<file path="config.mk">
export PLATFORM = ihp-sg13g2
export DESIGN_NAME = hi_lo_muldiv_unit
export DESIGN_NICKNAME = d
export VERILOG_FILES = /design/src/rtl/hi_lo_muldiv_unit.sv
export SDC_FILE = /design/constraint.sdc
export NUM_CORES = 1
export LEC_CHECK = 0
export ABC_AREA = 1
export ABC_CLOCK_PERIOD_IN_PS = 3330
export BUFFER_PORTS_ARGS = -buffer_cell sg13g2_buf_4
export CORE_MARGIN = 20
export CORE_UTILIZATION = 30
export CTS_BUF_LIST = sg13g2_buf_4 sg13g2_buf_8 sg13g2_buf_16
export DETAILED_ROUTE_END_ITERATION = 16
export GPL_ROUTABILITY_DRIVEN = 0
export PLACE_DENSITY = 0.44
export SETUP_SLACK_MARGIN = 0.4
export SYNTH_ARGS = -nofsm -noshare
export SYNTH_HDL_FRONTEND = slang
export SYNTH_SLANG_ARGS = --single-unit
</file>
<file path="constraint.sdc">
create_clock -name clk -period 3.33 [get_ports clk]
set_clock_uncertainty 0.05 [all_clocks]
set_input_delay 0.4995 -clock clk [delete_from_list [all_inputs] [get_ports clk]]
set_output_delay 0.4995 -clock clk [all_outputs]
set_load 0.1 [all_outputs]
</file>
<file path="src/rtl/hi_lo_muldiv_unit.sv">
// HI/LO multiply/divide unit: sequential radix-2 MULT/MULTU/DIV/DIVU over 33 cycles,
// plus single-cycle MTHI/MTLO writes and combinational MFHI/MFLO read-out.
module hi_lo_muldiv_unit (
    input  logic        clk,
    input  logic        reset,
    input  logic        start,
    input  logic [5:0]  funct,
    input  logic [31:0] operand_a,
    input  logic [31:0] operand_b,
    input  logic        read_request,
    output logic        busy,
    output logic        stall,
    output logic [31:0] read_data,
    output logic [31:0] hi,
    output logic [31:0] lo
);

    localparam logic [5:0] F_MFHI  = 6'b010000;
    localparam logic [5:0] F_MTHI  = 6'b010001;
    localparam logic [5:0] F_MFLO  = 6'b010010;
    localparam logic [5:0] F_MTLO  = 6'b010011;
    localparam logic [5:0] F_MULT  = 6'b011000;
    localparam logic [5:0] F_MULTU = 6'b011001;
    localparam logic [5:0] F_DIV   = 6'b011010;
    localparam logic [5:0] F_DIVU  = 6'b011011;

    typedef enum logic [1:0] {IDLE, RUN, FINISH} state_t;

    state_t      state, state_next;
    logic [4:0]  count;
    logic        op_div, neg_lo, neg_hi;
    logic [31:0] divisor, acc_hi, acc_lo;

    logic        is_mul, is_div, is_signed, is_mthi, is_mtlo;
    logic        accept_long, accept_move;
    logic        a_neg, b_neg;
    logic [31:0] mag_a, mag_b;
    logic [32:0] mul_sum, div_shift, div_diff;
    logic [31:0] iter_hi, iter_lo;
    logic [63:0] product_fixed;
    logic [31:0] result_hi, result_lo;

    always_comb begin
        is_mul      = (funct == F_MULT) || (funct == F_MULTU);
        is_div      = (funct == F_DIV)  || (funct == F_DIVU);
        is_signed   = (funct == F_MULT) || (funct == F_DIV);
        is_mthi     = (funct == F_MTHI);
        is_mtlo     = (funct == F_MTLO);
        accept_long = start && (state == IDLE) && (is_mul || is_div);
        accept_move = start && (state == IDLE) && (is_mthi || is_mtlo);
        a_neg       = is_signed && operand_a[31];
        b_neg       = is_signed && operand_b[31];
        mag_a       = a_neg ? -operand_a : operand_a;
        mag_b       = b_neg ? -operand_b : operand_b;
    end

    // One iteration step; divide keeps the partial remainder in acc_hi and
    // shifts the dividend out of acc_lo while quotient bits shift in.
    always_comb begin
        mul_sum   = {1'b0, acc_hi} + {1'b0, divisor};
        div_shift = {acc_hi, acc_lo[31]};
        div_diff  = div_shift - {1'b0, divisor};
        if (op_div) begin
            if (!div_diff[32]) begin
                iter_hi = div_diff[31:0];
                iter_lo = {acc_lo[30:0], 1'b1};
            end else begin
                iter_hi = div_shift[31:0];
                iter_lo = {acc_lo[30:0], 1'b0};
            end
        end else if (acc_lo[0]) begin
            iter_hi = mul_sum[32:1];
            iter_lo = {mul_sum[0], acc_lo[31:1]};
        end else begin
            iter_hi = {1'b0, acc_hi[31:1]};
            iter_lo = {acc_hi[0], acc_lo[31:1]};
        end
    end

    always_comb begin
        product_fixed = neg_lo ? -{acc_hi, acc_lo} : {acc_hi, acc_lo};
        if (op_div) begin
            result_hi = neg_hi ? -acc_hi : acc_hi;
            result_lo = neg_lo ? -acc_lo : acc_lo;
        end else begin
            result_hi = product_fixed[63:32];
            result_lo = product_fixed[31:0];
        end
    end

    always_comb begin
        state_next = state;
        case (state)
            IDLE:    if (accept_long) state_next = RUN;
            RUN:     if (count == 5'd31) state_next = FINISH;
            FINISH:  state_next = IDLE;
            default: state_next = IDLE;
        endcase
    end

    always_ff @(posedge clk) begin
        if (reset) state <= IDLE;
        else       state <= state_next;
    end

    // A zero divisor leaves the quotient unsigned (all ones) and restores the
    // dividend's sign on the remainder, so hi ends up equal to operand_a.
    always_ff @(posedge clk) begin
        if (reset) begin
            count   <= 5'd0;
            hi      <= 32'd0;
            lo      <= 32'd0;
            acc_hi  <= 32'd0;
            acc_lo  <= 32'd0;
            divisor <= 32'd0;
            op_div  <= 1'b0;
            neg_lo  <= 1'b0;
            neg_hi  <= 1'b0;
        end else begin
            case (state)
                IDLE: begin
                    if (accept_long) begin
                        acc_hi  <= 32'd0;
                        acc_lo  <= mag_a;
                        divisor <= mag_b;
                        op_div  <= is_div;
                        neg_lo  <= is_mul ? (a_neg ^ b_neg) : ((a_neg ^ b_neg) && (operand_b != 32'd0));
                        neg_hi  <= is_mul ? (a_neg ^ b_neg) : a_neg;
                        count   <= 5'd0;
                    end else if (accept_move) begin
                        if (is_mthi) hi <= operand_a;
                        else         lo <= operand_a;
                    end
                end
                RUN: begin
                    count  <= count + 5'd1;
                    acc_hi <= iter_hi;
                    acc_lo <= iter_lo;
                end
                FINISH: begin
                    hi    <= result_hi;
                    lo    <= result_lo;
                    count <= 5'd0;
                end
                default: count <= 5'd0;
            endcase
        end
    end

    always_comb begin
        busy  = (state != IDLE);
        stall = busy && (start || read_request);
        if (funct == F_MFHI)      read_data = hi;
        else if (funct == F_MFLO) read_data = lo;
        else                      read_data = 32'd0;
    end

endmodule

</file>
==> summary.md, run 1 <==
| Metric | Value |
|---|---|
| Status | complete, but fails checks |
| Failing checks | fanout limit, setup timing |
| Required @ worst endpoint | 3.47 ns |
| FMAX | ~240 MHz |
| Routed wire length | 93.6 mm |
| Max_slew headroom | 83.0% |
| Register Area | 8340 µm² |
| Max-fanout violation count | 1 |
| CTS root buf | buf_16 |
| Arrival time worst endpoint | around 4.3 ns |
| Power Total | 7.10 mW |
| Worst hold stages | 2 |
| RSZ-0062 raised after global routing | true |
| TritonCTS buffer count | between 40 and 50 |
| Initial antenna violation count | 1 |
| Pleak | 3200 nW |
| Initial DRC count | 1228 |
| Core ar. | 88500 µm² |
| DP Area | 31800 µm² |
| Final ANT Viol Nets | 0 |
| First drt pass iteration count | 6 |
| Post-Syn Area per Cell | 11.7 µm² |
| Port Buffers | 171 |
| Measured slew at the worst slew-check pin | between 0.4 and 0.5 ns |
| Psw | 1.50 mW |
| Area delta synth->final | 51.4% |
| Number of placed I/O pins | between 150 and 200 |
| Worst skew pair latency | 0.31 ns |
| DPL Wire Length | 64.3 mm |
| Worst-path clk slew | around 0.02 ns |
| Synth Flop Type | dfrbpq_1 |
| Flop pwr share | 39.9% |
| Starting Density | 30.6% |
| Top cell type's share of synthesized area | 30.8% |
| Tcrit/Tclk final | 125% |
| Tmin final | 4.15 ns |
| FP Rows | 78 |
| Pwr/cell area | 173 nW/µm² |
| Wire length of the first global-routing pass | 134 mm |
| Design Area, Final | 40900 µm² |
| Setup crit start kind | flop |
| Vias in the first global route | 19200 |
| Final setup violation count | 76 |
| Unique masters post-synth | 35 |
| Filler cells | 5543 |
| CTS tree | done |
| Tapcell count | 0 |
| Post-route DRC | 0 |
| Sink Count | between 150 and 200 |
| Total number of vias | a little over 20000 |
| Die H | 340 µm |
| Max Cap Viol | 0 |
| N_diodes | 0 |
| Critical-path top delay cell | dfrbpq_2 |
| Total grt overflow | 0 |
| Logic pwr share | 17.9% |
| Crit path kind | flop to flop |
| DR WL/cell | 25.9 µm |
| Synth Cell Area | 27000 µm² |
| Vias/cell | around 5.6 |
| Fin. Hold Viols | 0 |
| Largest area contributor in the netlist | dfrbpq_1 |
| CP dominant cell by count | buf_1 |
| Switching share of power | 21.1% |
| Die width | 340 µm |
| Worst Reg-to-Reg Cells | 53 |
| Setup TNS | -23.72 ns |
| Seq/Total Area, Yosys | 30.8% |
| H-Tree Depth | 5 |
| Post-synth top cells | nand2_1 (400), a21oi_1 (290), inv_1 (263) |
| Largest cells by area after synthesis | dfrbpq_1 (31%), nand2_1 (11%), a21oi_1 (9.7%) |
| Final Net Count | ~3700 |
| Final Max Tran Viols | 0 |
| Clock share of power | between 40% and 50% |
| Clock buffer depth | 3 |
| Yosys warning count | 1 |
| Peak VDD IR | around 43 mV |
| GRT Resource Usage Total | 9.93% |
| Crit. End Element | flop |
| Multi-input logic area | approximately 16000 µm² |
| Mapped Cells | 2306 |
| Most frequent cell after synthesis | nand2_1 |
| Yosys reg bits | 170 |
| Largest stage delay, worst path | about 0.21 ns |
| Int Pwr | 5.60 mW |
| Final WS setup | -0.821 ns |
| Largest net degree at the start of global routing | 17 |
| Min-Delay Path Class | flop to flop |
| Share of layout cells above drive strength 1 | approximately 15% |
| CP Max Fanout | 3 |
| Die footprint | 116000 µm² |
[power by group through the flow]
| stage | combinational (mW) | clock, mW | sequential (mW) |
|---|---|---|---|
| 2_1_floorplan | 0.359 | 0 | 2.86 |
| 3_3_place_gp | 0.595 | 0 | 2.85 |
| 3_5_place_dp | 0.597 | 0 | 2.85 |
| 4_1_cts | 0.961 | 3.03 | 2.83 |
| 5_1_grt | 1.37 | 3.14 | 2.84 |
| 6_report | 1.27 | 2.99 | 2.83 |
[final cells by class]
| cell class | count | area share (%) |
|---|---|---|
| Clock buffer | 49 | 5.43 |
| Clock inverter | 10 | 0.133 |
| Inverter | 269 | 3.90 |
| Multi-Input combinational cell | 1639 | 38.5 |
| Sequential cell | 170 | 20.4 |
| Tie cell | 170 | 3.01 |
| Timing Repair Buffer | 1314 | 28.7 |
[logic make-up (layout without fill, tap and decap cells)]
family                 Yosys count  after routing  synth area share [%]
XOR/XNOR                        79             79                  4.24
AND/OR/NAND/NOR                909            909                  27.4
buffers and inverters          496           1642                  13.4
flip-flops                     170            170                  30.8
other                            1            170                0.0268
AO/OA/AOI/OAI                  651            651                  24.1
[cell usage in the layout, fill, tap and decap left out, types with 12 or more instances in the layout]
cell type	count
nand2_2	78
buf_4	166
nor3_1	17
a21o_1	26
inv_1	247
nand2b_1	42
o21ai_1	226
buf_2	94
inv_2	22
nor2_2	41
a21oi_1	255
buf_1	1019
tiehi	170
a221oi_1	89
a21oi_2	37
nor3_2	12
nand3_1	187
nor2_1	128
nand2_1	327
a22oi_1	17
xnor2_1	60
buf_16	61
dfrbpq_1	164
xor2_1	19
nor2b_1	24
nand3b_1	25
buf_8	23
[timing repair]
action | 4_1_cts | 5_1_grt
gates resized for setup | 112 | 160
endpoints found under the hold margin | 0 | 0
pin swaps | 99 | 95
setup buffers | 587 | 182
hold buffers | 0 | 0
endpoints found under the setup margin | 70 | 91
[routing by layer]
layer | GRT usage, % | vias to the layer above | routed length, µm
Metal1 | - | 10200 | -
Metal2 | 24.1 | 9259 | 47200
Metal3 | 15.6 | 940 | 38900
Metal4 | 0.997 | 19 | 7460
Metal5 | 0 | - | 58
[critical path: cells and delay by family, from the launching register on]
kind,cells,cell delay (ns)
AO/OA/AOI/OAI,2,0.17
buffers and inverters,37,2.63
flip-flops,1,0.21
AND/OR/NAND/NOR,14,0.97
[path summary, 6_finish.rpt]
path                    from          to  slack, ns
setup / recovery  divisor[1]  acc_hi[10]      -0.82
hold reg to reg     count[2]    count[2]       0.23
hold / removal      count[2]    count[2]       0.23
setup reg to reg  divisor[1]  acc_hi[10]      -0.82
[stage by stage]
stage / utilization, % / hold WS [ns] / instances / setup slack (ns)
2_1_floorplan: - / 0.215 / 2475 / -0.269
3_3_place_gp: 35.9 / 0.226 / 2793 / -0.132
3_5_place_dp: 35.9 / 0.227 / 2793 / -0.177
4_1_cts: 44.0 / 0.233 / 3439 / -0.103
5_1_grt: 46.3 / 0.246 / 3621 / -1.00
6_report: 46.3 / 0.231 / 3621 / -0.821
[registers in the layout, indices dropped and copies added (netlist names)]
| signal | flops |
|---|---|
| acc_hi | 32 |
| acc_lo | 32 |
| state | 2 |
| hi | 32 |
| count | 5 |
| divisor | 32 |
| neg_lo | 1 |
| op_div | 1 |
| neg_hi | 1 |
| lo | 32 |
Power figures use the tool's default switching activity.
==> run 2: changes to the inputs <==
CORE_MARGIN = unset   (was 20)
==> summary.md, run 2 (synthesized netlist as in run 1, its figures left out) <==
| Metric | Value |
|---|---|
| Status | complete, but fails checks |
| Failing checks | fanout limit, setup timing |
| Int Pwr | 5.51 mW (-1.6%) |
| Psw | 1.43 mW (-4.2%) |
| Number of placed I/O pins | 172 (unchanged) |
| TritonCTS buffer count | 49 (unchanged) |
| Crit. End Element | flop |
| Clock buffer depth | 3 (unchanged) |
| Port Buffers | 171 (unchanged) |
| Place WS | -0.192 ns (-0.0150 ns) |
| Max-fanout violation count | 1 (unchanged) |
| Final ANT Viol Nets | 0 (unchanged) |
| Starting Density | 30.2% (-0.39 points) |
| Total grt overflow | 0 (unchanged) |
| First drt pass iteration count | 4 (-2) |
| Final design utilization | 43.3% (-3.0 points) |
| CP dominant cell by count | buf_1 |
| Vias/cell | 5.57 (-1.3%) |
| Power Total | 6.95 mW (-2.1%) |
| CTS root buf | buf_16 |
| Most common cell after layout, fill and taps aside | buf_1 |
| Measured slew at the worst slew-check pin | 0.557 ns (+0.132 ns) |
| Tcrit/Tclk final | 117% (-8.1 points) |
| Max Cap Viol | 0 (unchanged) |
| Clock share of power | 43.5% (+1.3 points) |
| Area delta synth->final | 43.3% |
| Min-Delay Path Class | flop to flop |
| Final WS setup | -0.550 ns (+0.271 ns) |
| CP Max Fanout | 3 (unchanged) |
| Required @ worst endpoint | 3.46 ns (about the same) |
| Largest net degree at the start of global routing | 17 (unchanged) |
| Flop pwr share | 40.8% (+0.9 points) |
| Routed wire length | 85.4 mm (-8.8%) |
| Tapcell count | 0 (unchanged) |
| Die width | 335 µm (-1.5%) |
| Post-route DRC | 0 (unchanged) |
| Wire length of the first global-routing pass | 126 mm (-5.7%) |
| Die footprint | 112000 µm² (-2.9%) |
| Worst r2r src | acc_hi[0] |
| Post-CTS Hold Buffers | 0 (unchanged) |
| CTS tree | done |
| Setup crit start kind | flop |
| FMAX | 258 MHz (+7.0%) |
| Fin. Hold Viols | 0 (unchanged) |
| Hold slack final | 0.233 ns (+0.00150 ns) |
| Total number of vias | 18500 (-9.4%) |
| Filler cells | 5794 (+4.5%) |
| H-Tree Depth | 5 (unchanged) |
| N_diodes | 0 (unchanged) |
| Logic pwr share | 15.7% (-2.2 points) |
| Tmin final | 3.88 ns (-0.271 ns) |
| Crit path kind | flop to flop |
| Setup TNS | -19.15 ns (+4.57 ns) |
| Commonest non-fill, non-tap cells in the layout | buf_1 (710), nand2_1 (318), a21oi_1 (254), inv_1 (246), o21ai_1 (226) |
| Worst-path clk slew | 0.02 ns (about the same) |
| Worst reg-to-reg setup slack | -0.55 ns (+0.27 ns) |
| Die H | 335 µm (-1.5%) |
| Worst Reg-to-Reg Cells | 50 (-5.7%) |
| Critical-path top delay cell | dfrbpq_2 |
| RSZ-0062 raised after global routing | true |
| Switching share of power | 20.6% (-0.44 points) |
| Largest stage delay, worst path | 0.20 ns (about the same) |
| Final Net Count | 3390 (-8.1%) |
| Initial DRC count | 1075 (-12%) |
| Final setup violation count | 71 (-6.6%) |
| Worst hold start | count[3] |
| Pwr/cell area | 179 nW/µm² (+3.4%) |
| Worst skew pair latency | 0.30 ns (about the same) |
| Hold endpoint | count[3] |
| Multi-input logic area | 15800 µm² (+0.23%) |
| Worst hold stages | 2 (unchanged) |
| Arrival time worst endpoint | 4.01 ns (-0.28 ns) |
| Max_slew headroom | 77.8% (-5.3 points) |
| Peak VDD IR | 7.05 mV (-83%) |
| Pleak | 3380 nW (+5.5%) |
| Register Area | 8340 µm² (about the same) |
| GRT Resource Usage Total | 9.67% (-0.26 points) |
| RR Endpoint | acc_hi[1] |
| DPL Wire Length | 63.3 mm (-1.5%) |
| Vias in the first global route | 18200 (-5.5%) |
| FP Rows | 79 (+1.3%) |
| Initial antenna violation count | 0 (-1) |
| DR WL/cell | 25.7 µm (-0.61%) |
| Sink Count | 170 (unchanged) |
| Share of layout cells above drive strength 1 | 17.6% (+2.1 points) |
| Final Max Tran Viols | 0 (unchanged) |
| Core ar. | 89600 µm² (+1.3%) |
## run 2: cell count changes in the layout (fill, tap and decap cells not counted), sizes merged
| cell | previous run | this run |
|---|---|---|
| buf | 1363 | 1066 |
## run 2: worst max-delay path by stage
stage,to,startpoint
2_1_floorplan,hi[20],acc_lo[0]
3_3_place_gp,hi[7],acc_lo[0]
3_5_place_dp,hi[30],acc_lo[0]
4_1_cts,hi[30],acc_lo[1]
5_1_grt,lo[18],acc_lo[0]
6_report,acc_hi[1],acc_hi[0]
## run 2: final cells by class
type                       count  area share (%)
tie                          170            3.18
clock inverter                10           0.140
multi-input combinational   1639            40.7
timing repair buffer        1017            24.6
inverter                     269            4.10
sequential                   170            21.5
clock buffer                  49            5.74
## run 2: critical path, delay by kind of cell (launching register included)
kind,cells,cell delay (ns)
compound gates,1,0.09
flops,1,0.20
buf+inv,43,3.02
simple gates,6,0.37
## run 2: per-stage QoR
stage / instance area [µm²] / std cells
finish: 38800 / 3324
global route: 38800 / 3324
CTS: 37500 / 3266
detailed placement: 31800 / 2792
global placement: 31800 / 2792
floorplan: 28600 / 2475
## run 2: timing repair
action,in CTS,in global routing
setup endpoints to repair,74,88
setup buffers,415,58
pin swaps,53,99
resized for setup,87,206
## run 2: per-layer routing
layer | wire [µm] | up-vias | global-route usage [%]
Metal5 | 0 | - | 0
Metal4 | 5170 | 0 | 0.745
Metal1 | - | 9655 | -
Metal2 | 43300 | 8261 | 23.1
Metal3 | 37000 | 606 | 15.6
## run 2: power by group through the flow
stage / sequential [mW] / combinational [mW] / clock (mW)
after floorplan: 2.86 / 0.359 / 0
after global placement: 2.85 / 0.592 / 0
after detailed placement: 2.85 / 0.593 / 0
after CTS: 2.83 / 0.891 / 3.05
after global routing: 2.84 / 1.19 / 3.15
final: 2.83 / 1.09 / 3.02
